File: config.mk
export PLATFORM = ihp-sg13g2
export DESIGN_NAME = dbg_port_arbiter_flat
export DESIGN_NICKNAME = d
export VERILOG_FILES = /design/src/rtl/dbg_arb_pkg.sv /design/src/rtl/dbg_port_arbiter_if.sv /design/src/rtl/rr_pick2.sv /design/src/rtl/dbg_port_arbiter.sv /design/src/flat_wrapper.sv
export SDC_FILE = /design/constraint.sdc
export NUM_CORES = 1
export LEC_CHECK = 0
export BUFFER_PORTS_ARGS = -buffer_cell sg13g2_buf_1
export CAP_MARGIN = 30
export CORE_AREA = 20 20 116 143
export DETAILED_ROUTE_END_ITERATION = 10
export DIE_AREA = 0 0 136 163
export SLEW_MARGIN = 5
export SYNTH_ARGS = -nofsm -noshare
export SYNTH_HDL_FRONTEND = slang
export SYNTH_SLANG_ARGS = --single-unit
File: constraint.sdc
create_clock -name clk -period 1.6 [get_ports clk]
set_input_delay 0.08 -clock clk [delete_from_list [all_inputs] [get_ports clk]]
set_output_delay 0.08 -clock clk [all_outputs]
set_load 0.02 [all_outputs]
File: src/rtl/dbg_arb_pkg.sv
// rtl/dbg_arb_pkg.sv - shared types and constants for the debug port arbiter
package dbg_arb_pkg;

  typedef enum logic [1:0] {
    IDLE = 2'd0,
    HOLD = 2'd1,
    RESP = 2'd2
  } arb_state_t;

  localparam int REQ_VGA    = 0;
  localparam int REQ_AUX    = 1;
  localparam int DEF_ADDR_W = 7;
  localparam int DEF_DATA_W = 32;

endpackage

File: src/rtl/dbg_port_arbiter_if.sv
// rtl/dbg_port_arbiter_if.sv - requester, response and core debug port bundle
interface dbg_port_arbiter_if
  import dbg_arb_pkg::*;
#(
  parameter int ADDR_W = DEF_ADDR_W,
  parameter int DATA_W = DEF_DATA_W
);

  logic              req0;
  logic              req1;
  logic [ADDR_W-1:0] addr0;
  logic [ADDR_W-1:0] addr1;
  logic              gnt0;
  logic              gnt1;
  logic              rsp_valid0;
  logic              rsp_valid1;
  logic [DATA_W-1:0] rsp_data;
  logic [ADDR_W-1:0] dbg_addr;
  logic [DATA_W-1:0] dbg_data;
  logic              busy;

  modport slave (
    input  req0, req1, addr0, addr1, dbg_data,
    output gnt0, gnt1, rsp_valid0, rsp_valid1, rsp_data, dbg_addr, busy
  );

  modport master (
    output req0, req1, addr0, addr1, dbg_data,
    input  gnt0, gnt1, rsp_valid0, rsp_valid1, rsp_data, dbg_addr, busy
  );

endinterface

File: src/rtl/rr_pick2.sv
// rtl/rr_pick2.sv - two-way round-robin selector producing a one-hot winner
module rr_pick2 (
  input  logic [1:0] req,
  input  logic       ptr,
  output logic [1:0] win
);

  always_comb begin
    win = 2'b00;
    if (req[ptr]) begin
      win[ptr] = 1'b1;
    end else if (req[~ptr]) begin
      win[~ptr] = 1'b1;
    end
  end

endmodule

File: src/rtl/dbg_port_arbiter.sv
// rtl/dbg_port_arbiter.sv - round-robin sharing of the core debug read port
// Optional grant counters cnt0/cnt1 with cnt_clr are built when DBG_ARB_PERF_EN is defined.
module dbg_port_arbiter
  import dbg_arb_pkg::*;
#(
  parameter int ADDR_W   = DEF_ADDR_W,
  parameter int DATA_W   = DEF_DATA_W,
  parameter int READ_LAT = 1
) (
  input  logic        clk,
  input  logic        rst,
`ifdef DBG_ARB_PERF_EN
  input  logic        cnt_clr,
  output logic [15:0] cnt0,
  output logic [15:0] cnt1,
`endif
  dbg_port_arbiter_if.slave bus
);

  localparam logic [2:0] HOLD_INIT = 3'(READ_LAT - 1);

  arb_state_t        state;
  logic [2:0]        hold_cnt;
  logic              ptr;
  logic              owner;
  logic              gnt0_q;
  logic              gnt1_q;
  logic              rsp_valid0_q;
  logic              rsp_valid1_q;
  logic              busy_q;
  logic [ADDR_W-1:0] dbg_addr_q;
  logic [DATA_W-1:0] rsp_data_q;
  logic [1:0]        req_vec;
  logic [1:0]        win;

  assign req_vec = {bus.req1, bus.req0};

  rr_pick2 u_pick (
    .req (req_vec),
    .ptr (ptr),
    .win (win)
  );

  // Outputs are registered, so each one becomes visible a cycle after the
  // state transition that sets it: rsp_valid shows in the cycle after RESP.
  always_ff @(posedge clk or posedge rst) begin
    if (rst) begin
      state        <= IDLE;
      hold_cnt     <= 3'd0;
      ptr          <= 1'b0;
      owner        <= 1'b0;
      gnt0_q       <= 1'b0;
      gnt1_q       <= 1'b0;
      rsp_valid0_q <= 1'b0;
      rsp_valid1_q <= 1'b0;
      busy_q       <= 1'b0;
      dbg_addr_q   <= '0;
      rsp_data_q   <= '0;
    end else begin
      gnt0_q       <= 1'b0;
      gnt1_q       <= 1'b0;
      rsp_valid0_q <= 1'b0;
      rsp_valid1_q <= 1'b0;
      case (state)
        IDLE: begin
          if (|req_vec) begin
            dbg_addr_q <= win[REQ_AUX] ? bus.addr1 : bus.addr0;
            gnt0_q     <= win[REQ_VGA];
            gnt1_q     <= win[REQ_AUX];
            owner      <= win[REQ_AUX];
            ptr        <= ~win[REQ_AUX];
            busy_q     <= 1'b1;
            hold_cnt   <= HOLD_INIT;
            state      <= HOLD;
          end
        end
        HOLD: begin
          if (hold_cnt == 3'd0) begin
            rsp_data_q <= bus.dbg_data;
            state      <= RESP;
          end else begin
            hold_cnt <= hold_cnt - 3'd1;
          end
        end
        RESP: begin
          rsp_valid0_q <= ~owner;
          rsp_valid1_q <= owner;
          busy_q       <= 1'b0;
          state        <= IDLE;
        end
        default: state <= IDLE;
      endcase
    end
  end

  assign bus.gnt0       = gnt0_q;
  assign bus.gnt1       = gnt1_q;
  assign bus.rsp_valid0 = rsp_valid0_q;
  assign bus.rsp_valid1 = rsp_valid1_q;
  assign bus.busy       = busy_q;
  assign bus.dbg_addr   = dbg_addr_q;
  assign bus.rsp_data   = rsp_data_q;

`ifdef DBG_ARB_PERF_EN
  logic grant_ev;

  assign grant_ev = (state == IDLE) && (|req_vec);

  // Clear takes priority over a coincident grant; counts saturate.
  always_ff @(posedge clk or posedge rst) begin
    if (rst) begin
      cnt0 <= 16'd0;
      cnt1 <= 16'd0;
    end else if (cnt_clr) begin
      cnt0 <= 16'd0;
      cnt1 <= 16'd0;
    end else if (grant_ev) begin
      if (win[REQ_VGA] && (cnt0 != 16'hFFFF)) begin
        cnt0 <= cnt0 + 16'd1;
      end
      if (win[REQ_AUX] && (cnt1 != 16'hFFFF)) begin
        cnt1 <= cnt1 + 16'd1;
      end
    end
  end
`endif

endmodule

File: src/flat_wrapper.sv
// flat-port wrapper written by rule: the top's interface ports become plain ports
module dbg_port_arbiter_flat import dbg_arb_pkg::*;
#(
  parameter int ADDR_W   = DEF_ADDR_W,
  parameter int DATA_W   = DEF_DATA_W,
  parameter int READ_LAT = 1
)
  (clk, rst, bus_req0, bus_req1, bus_addr0, bus_addr1, bus_dbg_data, bus_gnt0, bus_gnt1, bus_rsp_valid0, bus_rsp_valid1, bus_rsp_data, bus_dbg_addr, bus_busy);
  dbg_port_arbiter_if #(.ADDR_W(ADDR_W), .DATA_W(DATA_W)) bus_i ();
  input  logic clk;
  input  logic rst;
  input wire logic [$bits(bus_i.req0)-1:0] bus_req0;
  input wire logic [$bits(bus_i.req1)-1:0] bus_req1;
  input wire logic [$bits(bus_i.addr0)-1:0] bus_addr0;
  input wire logic [$bits(bus_i.addr1)-1:0] bus_addr1;
  input wire logic [$bits(bus_i.dbg_data)-1:0] bus_dbg_data;
  output wire logic [$bits(bus_i.gnt0)-1:0] bus_gnt0;
  output wire logic [$bits(bus_i.gnt1)-1:0] bus_gnt1;
  output wire logic [$bits(bus_i.rsp_valid0)-1:0] bus_rsp_valid0;
  output wire logic [$bits(bus_i.rsp_valid1)-1:0] bus_rsp_valid1;
  output wire logic [$bits(bus_i.rsp_data)-1:0] bus_rsp_data;
  output wire logic [$bits(bus_i.dbg_addr)-1:0] bus_dbg_addr;
  output wire logic [$bits(bus_i.busy)-1:0] bus_busy;
  assign bus_i.req0 = bus_req0;
  assign bus_i.req1 = bus_req1;
  assign bus_i.addr0 = bus_addr0;
  assign bus_i.addr1 = bus_addr1;
  assign bus_i.dbg_data = bus_dbg_data;
  assign bus_gnt0 = bus_i.gnt0;
  assign bus_gnt1 = bus_i.gnt1;
  assign bus_rsp_valid0 = bus_i.rsp_valid0;
  assign bus_rsp_valid1 = bus_i.rsp_valid1;
  assign bus_rsp_data = bus_i.rsp_data;
  assign bus_dbg_addr = bus_i.dbg_addr;
  assign bus_busy = bus_i.busy;
  dbg_port_arbiter #(.ADDR_W(ADDR_W), .DATA_W(DATA_W), .READ_LAT(READ_LAT)) u_core (.clk(clk), .rst(rst), .bus(bus_i));
endmodule
File: ihp-sg13g2_excerpts/config.mk
# Excerpt of ihp-sg13g2/config.mk
# A value set with ?= is a default, which the design's own settings replace.
export DONT_USE_CELLS += \
sg13g2_lgcp_1 \
sg13g2_sighold \
sg13g2_slgcp_1 \
sg13g2_dfrbp_2
export IO_PLACER_V ?= Metal2
export IO_PLACER_H ?= Metal3
export MIN_ROUTING_LAYER    ?= Metal2
export MAX_ROUTING_LAYER    ?= Metal5
File: ihp-sg13g2_excerpts/tech.lef
# Excerpt of ihp-sg13g2/lef/sg13g2_tech.lef
LAYER Metal2
  TYPE ROUTING ;
  DIRECTION VERTICAL ;
  PITCH 0.48 ;
  WIDTH 0.20 ;
END Metal2
LAYER Metal3
  TYPE ROUTING ;
  DIRECTION HORIZONTAL ;
  PITCH 0.42 ;
  WIDTH 0.20 ;
END Metal3
LAYER Metal4
  TYPE ROUTING ;
  DIRECTION VERTICAL ;
  PITCH 0.48 ;
  WIDTH 0.20 ;
END Metal4
LAYER Metal5
  TYPE ROUTING ;
  DIRECTION HORIZONTAL ;
  PITCH 0.42 ;
  WIDTH 0.20 ;
END Metal5
# Excerpt of ihp-sg13g2/lef/sg13g2_stdcell.lef
SITE CoreSite
  CLASS CORE ;
  SIZE 0.48 BY 3.78 ;
END CoreSite
File: ihp-sg13g2_excerpts/setRC.tcl
# Excerpt of ihp-sg13g2/setRC.tcl
# kohm/um and pF/um, for estimates until the routed wires are extracted.
set_layer_rc -layer Metal2 -resistance 2.53519E-03 -capacitance 1.69121E-04
set_layer_rc -layer Metal3 -resistance 1.54329E-03 -capacitance 1.82832E-04
set_layer_rc -layer Metal4 -resistance 6.31424E-04 -capacitance 1.66454E-04
set_layer_rc -layer Metal5 -resistance 6.84051E-04 -capacitance 8.57431E-05
set_wire_rc -signal -resistance 2.07259E-03 -capacitance 1.73072E-04
set_wire_rc -clock -resistance 2.48603E-03 -capacitance 1.44812E-04
File: ihp-sg13g2_excerpts/cells.lib
/* Excerpt of the cell library that the flow read, with its values unchanged. Cells: for some kinds
   of gate, the type with the most instances after synthesis (run 1). Some cells of the worst setup
   path after layout (run 1) are included. Delay tables are given for some arcs of that path, cut to
   the rows and columns near its slews and loads. Where several tables fit an arc's edges, the
   slowest sets its delay; tables that set no delay on this path are left out. Everything else is
   left out. */
/* ihp-sg13g2/lib/sg13g2_stdcell_typ_1p20V_25C.lib */
library (sg13g2_stdcell_typ_1p20V_25C) {
  delay_model : table_lookup;
  capacitive_load_unit (1,pf);
  leakage_power_unit : "1pW";
  time_unit : "1ns";
  voltage_unit : "1V";
  nom_temperature : 25;
  nom_voltage : 1.2;
  operating_conditions (sg13g2_stdcell_typ_1p20V_25C) {
    process : 1;
    temperature : 25;
    voltage : 1.2;
  }
  lu_table_template (TIMING_DELAY_7x7ds1) {
    variable_1 : input_net_transition;
    variable_2 : total_output_net_capacitance;
  }
  cell (sg13g2_buf_1) {
    area : 7.2576;
    pin (X) {
      direction : "output";
      function : "A";
      timing () {
        related_pin : "A";
        timing_sense : positive_unate;
        timing_type : combinational;
        cell_fall (TIMING_DELAY_7x7ds1) {
          index_1 ("0.174, 0.3294");
          index_2 ("0.0234, 0.039, 0.0648");
          values ( \
            "0.163464, 0.198522, 0.256115", \
            "0.194589, 0.229552, 0.287209" \
          );
        }
      }
    }
    pin (A) {
      direction : "input";
      capacitance : 0.00226339;
    }
  }
  cell (sg13g2_dfrbpq_1) {
    area : 48.9888;
    cell_leakage_power : 510.516;
    pin (Q) {
      direction : "output";
      function : "IQ";
      timing () {
        related_pin : "CLK";
        timing_sense : non_unate;
        timing_type : rising_edge;
        cell_fall (TIMING_DELAY_7x7ds1) {
          index_1 ("0.0186, 0.0966");
          index_2 ("0.001, 0.0234");
          values ( \
            "0.154285, 0.209118", \
            "0.191894, 0.246853" \
          );
        }
      }
    }
    pin (CLK) {
      direction : "input";
      capacitance : 0.00276968;
    }
    pin (D) {
      direction : "input";
      capacitance : 0.00141962;
    }
    pin (RESET_B) {
      direction : "input";
      capacitance : 0.00508666;
    }
    ff (IQ,IQN) {
      clear : "RESET_B'";
      clocked_on : "CLK";
      next_state : "D";
    }
  }
  cell (sg13g2_mux2_1) {
    area : 18.144;
    cell_leakage_power : 246.339;
    pin (X) {
      direction : "output";
      function : "(!S*A0)+(S*A1)";
    }
    pin (A0) {
      direction : "input";
      capacitance : 0.00278055;
    }
    pin (A1) {
      direction : "input";
      capacitance : 0.00288461;
    }
    pin (S) {
      direction : "input";
      capacitance : 0.00505031;
    }
  }
  cell (sg13g2_mux2_2) {
    area : 19.9584;
    pin (X) {
      direction : "output";
      function : "(!S*A0)+(S*A1)";
      timing () {
        related_pin : "S";
        timing_sense : positive_unate;
        timing_type : combinational;
        when : "(!A0 * A1)";
        cell_fall (TIMING_DELAY_7x7ds1) {
          index_1 ("0.0186, 0.0966, 0.174");
          index_2 ("0.001, 0.0468");
          values ( \
            "0.129359, 0.208098", \
            "0.16078, 0.239513", \
            "0.184982, 0.264767" \
          );
        }
      }
    }
    pin (A0) {
      direction : "input";
      capacitance : 0.00277208;
    }
    pin (A1) {
      direction : "input";
      capacitance : 0.00287527;
    }
    pin (S) {
      direction : "input";
      capacitance : 0.00504218;
    }
  }
  cell (sg13g2_nand2b_1) {
    area : 9.072;
    pin (Y) {
      direction : "output";
      function : "!(!A_N*B)";
      timing () {
        related_pin : "A_N";
        timing_sense : positive_unate;
        timing_type : combinational;
        cell_fall (TIMING_DELAY_7x7ds1) {
          index_1 ("0.0186, 0.0966");
          index_2 ("0.039, 0.0648");
          values ( \
            "0.222765, 0.32854", \
            "0.25572, 0.361616" \
          );
        }
      }
    }
    pin (A_N) {
      direction : "input";
      capacitance : 0.00224218;
    }
    pin (B) {
      direction : "input";
      capacitance : 0.00302537;
    }
  }
  cell (sg13g2_nand4_1) {
    area : 10.8864;
    cell_leakage_power : 91.5718;
    pin (Y) {
      direction : "output";
      function : "!(A*B*C*D)";
    }
    pin (A) {
      direction : "input";
      capacitance : 0.00287103;
    }
    pin (B) {
      direction : "input";
      capacitance : 0.00301034;
    }
    pin (C) {
      direction : "input";
      capacitance : 0.00302907;
    }
    pin (D) {
      direction : "input";
      capacitance : 0.00299934;
    }
  }
}
# ---- After elaboration in Yosys (flattened, before gate mapping)
# Cells that the tools add are included.
dict set report totals {
  in_bits 50
  output_inout_bits 44
  wordCells 61
  register_bits 51
}
dict set report op_classes {
  addsub 1
  reduce_logical 12
  n_lt_le_gt_ge 4
  bitwise_logic 3
  muxes 25
  eq_ne 5
}
# cell n
set ops {}
lappend ops {{1-bit two-way mux} 13}
lappend ops {{2-bit two-way mux} 4}
lappend ops {{2-bit AND reduction} 4}
lappend ops {{7-bit two-way mux} 1}
lappend ops {{3-bit two-way mux} 2}
lappend ops {{3-bit one-hot mux with 2 select lines} 1}
lappend ops {{1-bit by 2-bit < comparator with 1-bit output (second input constant)} 2}
lappend ops {{2-bit by 1-bit != test with 1-bit output (second input constant)} 2}
lappend ops {{2-bit one-hot mux with 2 select lines} 1}
lappend ops {{2-bit nonzero test} 2}
lappend ops {{3-bit zero test} 1}
lappend ops {{1-bit inverter} 3}
lappend ops {{3-bit AND reduction} 1}
lappend ops {{3-bit by 1-bit subtractor with 3-bit output (second input constant)} 1}
lappend ops {{1-bit demux with 1-bit select} 2}
lappend ops {{2-bit by 1-bit equality test with 1-bit output (second input constant)} 1}
lappend ops {{2-bit equality test (second input constant)} 1}
lappend ops {{1-bit greater-or-equal comparator (second input constant)} 2}
lappend ops {{1-bit logical AND} 2}
lappend ops {{2-bit zero test} 1}
lappend ops {{2-bit != test (second input constant)} 1}
lappend ops {{1-bit one-hot mux with 2 select lines} 1}
lappend ops {{2-bit OR reduction} 1}

# ---- Logic depth before layout (Yosys ltp)
# Gate-level depths: netlist (run 1).
dict set report depth {
  depth_word 9
  depth_mapped 5
  ltp_nobuf 3
}

# ---- Modules after synthesis
# Synthesis (run 1) repeated with hierarchy kept, for this count alone.
dict set report unflattened {
  cells_unflattened 137
  hier_area_um2 3859.2
}
# module n_inst area_each_um2 seq_area_each_um2 cells_per_inst
set modules_own_cells {}
lappend modules_own_cells {dbg_port_arbiter 1 3826.6 2498.4 133}
lappend modules_own_cells {rr_pick2 1 32.7 0.0 4}

# ---- Least setup slack after synthesis (run 1)
# Ideal clock, no wire load.
dict set report synth_path {
  path_type {register -> register}
  from {register u_core.state[1]}
  to {register u_core.rsp_data_q[10] (netlist: u_core.bus.rsp_data[10])}
  path_slack_ps 751
  t_arrival_ps 731
  t_required_ps 1481
  setup_time_ps 119
  path_stages_with_launch 6
  synth_period_minus_slack_ps 849
  n_path_buf 2
  path_cell_list {dfrbpq_1 > nand2b_2 > nand2b_1 > buf_8 > buf_16 > mux2_1}
}
dict set report synth_between {
  elab_chain_cells 2
}
# item line
set synth_lines {}
lappend synth_lines {{start, declared} dbg_port_arbiter.sv:22} ;# arb_state_t state;
lappend synth_lines {{start signal, assigned} dbg_port_arbiter.sv:48} ;# state <= IDLE;
lappend synth_lines {{start signal, assigned} dbg_port_arbiter.sv:74} ;# state <= HOLD;
lappend synth_lines {{start signal, assigned} dbg_port_arbiter.sv:80} ;# state <= RESP;
lappend synth_lines {{2-bit by 1-bit equality test with 1-bit output} dbg_port_arbiter.sv:64} ;# case (state)
lappend synth_lines {{2-bit AND reduction (no source line)} --}
lappend synth_lines {{end signal, assigned} dbg_port_arbiter.sv:79} ;# rsp_data_q <= bus.dbg_data;
lappend synth_lines {{end, declared} dbg_port_arbiter.sv:32} ;# logic [DATA_W-1:0] rsp_data_q;
# Every way passes these cells.
# A chain may end at the register's enable or synchronous reset.

# ---- Worst setup path in the final report (run 1)
dict set report layout_path {
  from {register u_core.state[1]}
  to {register u_core.rsp_data_q[28] (netlist: u_core.bus.rsp_data[28])}
}
# Same word-level chain as after synthesis.

# ---- Use of the excerpt's cells after synthesis (run 1)
# cell_type n total_area_um2
set synth_cell_usage {}
lappend synth_cell_usage {dfrbpq_1 51 2498.4}
lappend synth_cell_usage {mux2_1 29 526.2}
lappend synth_cell_usage {nand4_1 10 108.9}
lappend synth_cell_usage {mux2_2 4 79.8}
lappend synth_cell_usage {nand2b_1 3 27.2}
lappend synth_cell_usage {buf_1 2 14.5}
lappend synth_cell_usage {{other types (20)} 60 676.7}
lappend synth_cell_usage {{all cells} 159 3931.7}

# ---- Slew, load and delay along the final worst setup path (run 1)
# Extracted parasitics: loads include the wires, and delays are computed at the effective capacitance, not at the whole load.
dict set report layout_path_start {
  path_type {register -> register}
  launch_clock_arrival_ns 0.2318
}
# cell_type arc edge_in_out wire_delay_in_ns input_transition_ns fanout load_cap_pF cell_delay_ns t_out_ns
set layout_arcs {}
lappend layout_arcs {dfrbpq_1 {CLK to Q} {rise to fall} 0.0000 0.0492 4 0.0133 0.1991 0.4309}
lappend layout_arcs {nand2b_2 {A_N to Y} {fall to fall} 0.0000 0.0490 6 0.0254 0.1544 0.5853}
lappend layout_arcs {nand2b_1 {A_N to Y} {fall to fall} 0.0004 0.0952 8 0.0484 0.2931 0.8788}
lappend layout_arcs {buf_1 {A to X} {fall to fall} 0.0009 0.2815 8 0.0488 0.2413 1.1210}
lappend layout_arcs {mux2_2 {S to X} {fall to fall} 0.0007 0.1569 1 0.0020 0.1814 1.3030}
dict set report layout_capture {
  t_arrival_ns 1.3030
  t_required_ns 1.7152
  path_slack_ns 0.4122
}

==> results of run 1 <==
==> metal layers <==
metal	GRT usage	vias up	wire, µm
Metal1	-	841	-
Metal2	0.124	670	4220
Metal3	0.0747	32	3240
Metal4	0.000630	2	144
Metal5	0	-	24
==> area by class of cell <==
cell class              count  area, µm²  share of cell area
flip-flops and latches     51       2500               0.521
multi-input cells          92       1200               0.250
clock inverters             5       27.2             0.00568
repair buffers            116        898               0.187
clock buffers               9        131              0.0272
inverters                   8       43.5             0.00908
==> cell families after synthesis <==
logic type | Yosys count | synth area share
buf+inv | 16 | 0.0600
flops | 51 | 0.635
simple gates | 41 | 0.102
compound gates | 18 | 0.0489
mux | 33 | 0.154
==> through the flow <==
stage                util  worst slack [ns]  total power, W  instances
finish              0.428             0.412         0.00467        281
detailed placement  0.407             0.398         0.00424        262
floorplan               -             0.420         0.00391        159
global placement    0.407             0.432         0.00422        262
global route        0.428             0.294         0.00493        281
CTS                 0.423             0.367         0.00474        277
==> registers in the layout, indices dropped and copies added (netlist names) <==
register	flops
u_core.bus.busy	1
u_core.owner	1
u_core.bus.dbg_addr	7
u_core.hold_cnt	3
u_core.bus.rsp_valid1	1
u_core.bus.gnt0	1
u_core.bus.rsp_data	32
u_core.state	2
u_core.bus.rsp_valid0	1
u_core.bus.gnt1	1
u_core.ptr	1
==> worst max path at each step <==
stage | end | depth (start not counted) | slack, ns | startpoint
floorplan | u_core.bus.busy | 1 | 0.42 | rst
global placement | u_core.bus.rsp_data[28] | 4 | 0.43 | u_core.state[1]
detailed placement | u_core.bus.rsp_data[28] | 4 | 0.40 | u_core.state[1]
CTS | u_core.bus.rsp_data[28] | 4 | 0.37 | u_core.state[1]
global route | u_core.bus.rsp_data[17] | 5 | 0.29 | u_core.state[1]
finish | u_core.bus.rsp_data[28] | 4 | 0.41 | u_core.state[1]
==> critical path: cells and delay by family (launching register included) <==
family	cells	cell delay, ns
buf+inv	1	0.24
flops	1	0.20
mux	1	0.18
simple gates	2	0.44
==> layout by cell type, fill, tap and decap left out, types with 3 or more instances in the layout <==
| cell type | count |
|---|---|
| nand3_1 | 5 |
| buf_4 | 10 |
| o21ai_1 | 8 |
| nand4_1 | 10 |
| nor2_1 | 5 |
| dfrbpq_1 | 51 |
| buf_1 | 108 |
| a21o_1 | 4 |
| mux2_2 | 4 |
| nand2b_1 | 3 |
| inv_1 | 13 |
| and2_1 | 5 |
| mux2_1 | 29 |
| dlygate4sd3_1 | 5 |
| nor2b_1 | 3 |
==> power groups by stage <==
stage	sequential (W)	combinational [W]	clock, W
after floorplan	0.00300	0.000906	0
after global placement	0.00272	0.00150	0
after detailed placement	0.00273	0.00151	0
after CTS	0.00271	0.00152	0.000511
after global routing	0.00275	0.00162	0.000560
final	0.00270	0.00149	0.000488
==> flow_summary.json, run 1 <==
{
  "status": "finished clean",
  "antenna_found_initial": 0,
  "design_area_um2": 4800,
  "syn_area_per_cell_um2": 24.7,
  "p_switching_w": 0.00124,
  "critPathMaxStageDelay_ns": 0.29,
  "die_area_um2": 22200,
  "num_antenna_cells": 0,
  "hold_viol": 0,
  "syn_to_final_growth_pct": 22.0,
  "p_comb_frac": 0.319,
  "yosysMostFrequentCell": "dfrbpq_1",
  "cp-end-kind": "flip-flop",
  "period_needed_ns": 1.19,
  "dr.first_iter.drc_count": 53,
  "p_leak_nw": 427,
  "r2r_slack_ns": 0.41,
  "worstPathRequired_ns": 1.72,
  "clkTransAtPathRegs_ns": 0.05,
  "cp.arrival_ns": 1.30,
  "period_share": 0.742,
  "firstDrtPassIters": 4,
  "routed_wl_um": 7620,
  "drive_gt1_frac": 0.0676,
  "crit_type": "reg2reg",
  "rr_worst_depth": 4,
  "die_h_um": 163,
  "num_vias": 1545,
  "fp.dieW_um": 136,
  "start_kind": "flip-flop",
  "hold_start": "bus_dbg_data[3]",
  "grt_pass1_vias": 1689,
  "slowest_stage": "nand2b_1",
  "floorplan.core_area_um2": 11200,
  "grt_pass1_wl_um": 11400,
  "drv_cap": 0,
  "rsz0062_at_grt": "no",
  "fillers": 665,
  "cp_cell_sequence": "nand2b_2, nand2b_1, buf_1, mux2_2",
  "boundaryPins": 94,
  "setup_viol": 0,
  "clock_power_share": 0.104,
  "place_congestion": 0.544,
  "synth.ff_latch_count": 51,
  "drtAntennaViolNets": 0,
  "syn_inst": 159,
  "path_max_fanout": 8,
  "cts_max_level": 3,
  "insertion_delay_ns": 0.23,
  "cts_buffers": 9,
  "post-cts-setup-buffers": 0,
  "netlist.area_leader.share": 0.635,
  "hold_depth": 2,
  "worstHoldEndpoint": "u_core.bus.rsp_data[3]",
  "placed_cell_area_um2": 4560,
  "max_freq_mhz": 842,
  "power_density_nw_per_um2": 974,
  "tightest_slew_ns": 0.282,
  "cts_resized": 0,
  "seq_power_share": 0.577,
  "drc_errors": 0,
  "drv_fanout": 0,
  "final_nets": 328,
  "via_per_inst": 5.50,
  "synth_ff_type": "dfrbpq_1",
  "finalClockSkew_ns": 0.00568,
  "detailed_place_hpwl_um": 6170,
  "cts_root_buf": "buf_4",
  "yosysWarnings": 1,
  "slew_violations": 0,
  "synth_commonest_cells": "dfrbpq_1, mux2_1, nand4_1, inv_1, o21ai_1",
  "hold_ws_ns": 0.0297,
  "internal-power_w": 0.00344,
  "relSlewSlack": 0.888,
  "cts_buffer_depth": 2,
  "cts.sinks": 51,
  "grt_max_degree": 9,
  "taps": 0,
  "r2r-end": "u_core.bus.rsp_data[28]",
  "initial_utilization": 0.351,
  "synth-seq-area-share": 0.635,
  "yosysUniqueCellTypes": 26,
  "switching_share": 0.265,
  "cts_tree": "done",
  "vdd_ir_drop_max_uv": 4230,
  "synth.area.top_cells": "dfrbpq_1, mux2_1, buf_16",
  "syn-cell-area_um2": 3930,
  "synth_nets": 209,
  "hold_buffers": 1,
  "globalRouteOverflowTotal": 0,
  "worstHoldPathType": "in2reg",
  "rows": 31,
  "detail_route.wl_per_cell_um": 27.1,
  "setup_tns_ns": 0,
  "yosys.area.top_type": "dfrbpq_1",
  "portBuffers": 93,
  "track_usage": 0.0485,
  "r2r-start": "u_core.state[1]"
}
(Power assumes the default switching activity.)
==> run 2: changes to the inputs <==
==> constraint.sdc (replaced) <==
create_clock -name clk -period 1.11 [get_ports clk]
set_input_delay 0.0555 -clock clk [delete_from_list [all_inputs] [get_ports clk]]
set_output_delay 0.0555 -clock clk [all_outputs]
set_load 0.02 [all_outputs]
==> run 2 against run 1 <==
  * Sequential cell count unchanged
  * Non-clock buffer count grew 27
  * Routed wire length up 5.6%
  * Largest cell class unchanged
==> flow_summary.json, run 2 (synthesis results as in run 1) <==
{
  "setup_tns_ns": 0,
  "die_area_um2": 22200,
  "status": "finished clean",
  "setup_slack_ns": 0.103,
  "detailed_place_hpwl_um": 6350,
  "largest_register_ffs": 32,
  "slew_violations": 0,
  "max_freq_mhz": 993,
  "cts_root_buf": "buf_4",
  "period_share": 0.907,
  "rr_worst_depth": 5,
  "final_nets": 355,
  "firstDrtPassIters": 4,
  "drc_errors": 0,
  "antenna_found_initial": 0,
  "via_per_inst": 4.98,
  "cp.arrival_ns": 1.12,
  "drv_fanout": 0,
  "utilization": 0.465,
  "boundaryPins": 94,
  "rows": 31,
  "finalClockSkew_ns": 0.00460,
  "cp-end-kind": "flip-flop",
  "crit_type": "reg2reg",
  "detail_route.wl_per_cell_um": 26.1,
  "hold_viol": 0,
  "power_density_nw_per_um2": 1310,
  "placed_cell_area_um2": 4580,
  "r2r-start": "u_core.state[1]",
  "num_vias": 1535,
  "cts_tree": "done",
  "hold_ws_ns": 0.0149,
  "design_area_um2": 5200,
  "clkTransAtPathRegs_ns": 0.05,
  "grt_pass1_vias": 1659,
  "taps": 0,
  "dr.first_iter.drc_count": 41,
  "floorplan.core_area_um2": 11200,
  "path_max_fanout": 6,
  "drive_gt1_frac": 0.0714,
  "r2r-end": "u_core.bus.rsp_data[22]",
  "cts_buffers": 9,
  "vdd_ir_drop_max_uv": 5100,
  "tightest_slew_ns": 0.229,
  "worstPathRequired_ns": 1.23,
  "fp.dieW_um": 136,
  "setup_viol": 0,
  "rsz0062_at_grt": "no",
  "grt_pass1_wl_um": 11800,
  "globalRouteOverflowTotal": 0,
  "track_usage": 0.0501,
  "post-place-ws_ns": 0.0950,
  "routed_wl_um": 8040,
  "syn_to_final_growth_pct": 32.3,
  "cts_max_level": 3,
  "place_congestion": 0.529,
  "grt_max_degree": 9,
  "final_common_cell": "buf_1",
  "post-cts-setup-buffers": 0,
  "drtAntennaViolNets": 0,
  "hold_start": "bus_dbg_data[27]",
  "worstHoldEndpoint": "u_core.bus.rsp_data[27]",
  "drv_cap": 0,
  "portBuffers": 93,
  "initial_utilization": 0.351,
  "worstHoldPathType": "in2reg",
  "cts_buffer_depth": 2,
  "cts.sinks": 51,
  "insertion_delay_ns": 0.23,
  "start_kind": "flip-flop",
  "period_needed_ns": 1.01,
  "r2r_slack_ns": 0.10,
  "num_antenna_cells": 0,
  "relSlewSlack": 0.909,
  "die_h_um": 163,
  "hold_depth": 2,
  "final_cell_mix": "buf_1, dfrbpq_1, mux2_1",
  "p_leak_nw": 406
}
[run 2: worst max-delay path by stage]
stage,start,to,slack [ns]
5_1_grt,u_core.state[1],u_core.bus.rsp_data[19],0.01
4_1_cts,u_core.state[1],u_core.bus.rsp_data[12],0.07
3_5_place_dp,u_core.state[1],u_core.bus.rsp_data[8],0.09
6_report,u_core.state[1],u_core.bus.rsp_data[22],0.10
2_1_floorplan,u_core.state[1],u_core.bus.rsp_data[10],0.26
3_3_place_gp,u_core.state[1],u_core.bus.rsp_data[21],0.10
[run 2: power breakdown]
group	switching [W]	total (W)	internal (W)
combinational	0.00115	0.00222	0.00107
sequential	0.000250	0.00389	0.00364
clock	0.000390	0.000703	0.000312
total	0.00179	0.00681	0.00502
[run 2: metal layers]
metal / vias to the layer above / routed length, µm / part of all wire / global-route usage
Metal1: 899 / - / - / -
Metal2: 632 / 4660 / 0.58 / 0.134
Metal3: 4 / 3370 / 0.42 / 0.0729
Metal4: 0 / 15 / 0.0019 / 0
Metal5: - / 0 / 0 / 0
[run 2: through the flow]
| step | std cells | power (W) |
|---|---|---|
| final | 308 | 0.00681 |
| after global routing | 308 | 0.00721 |
| after CTS | 297 | 0.00691 |
| after global placement | 266 | 0.00612 |
| after detailed placement | 266 | 0.00616 |
| after floorplan | 159 | 0.00563 |
[run 2: final cells by class]
type | instances | area, µm²
multi-input cells | 92 | 1200
flip-flops and latches | 51 | 2500
fillers | 659 | 5990
inverters | 8 | 45.4
clock inverters | 5 | 27.2
repair buffers | 143 | 1300
clock buffers | 9 | 131
[run 2: worst max-delay path, stage by stage (launching register included)]
cell and delay [ns]:
dfrbpq_1 0.20, nand2b_2 0.10, nand2b_1 0.07, buf_1 0.15
buf_1 0.18, mux2_1 0.19
[run 2: repair_timing]
| action | CTS | global route |
|---|---|---|
| hold endpoints to repair | 17 | 11 |
| gates resized for setup | 0 | 0 |
| hold buffers | 17 | 11 |
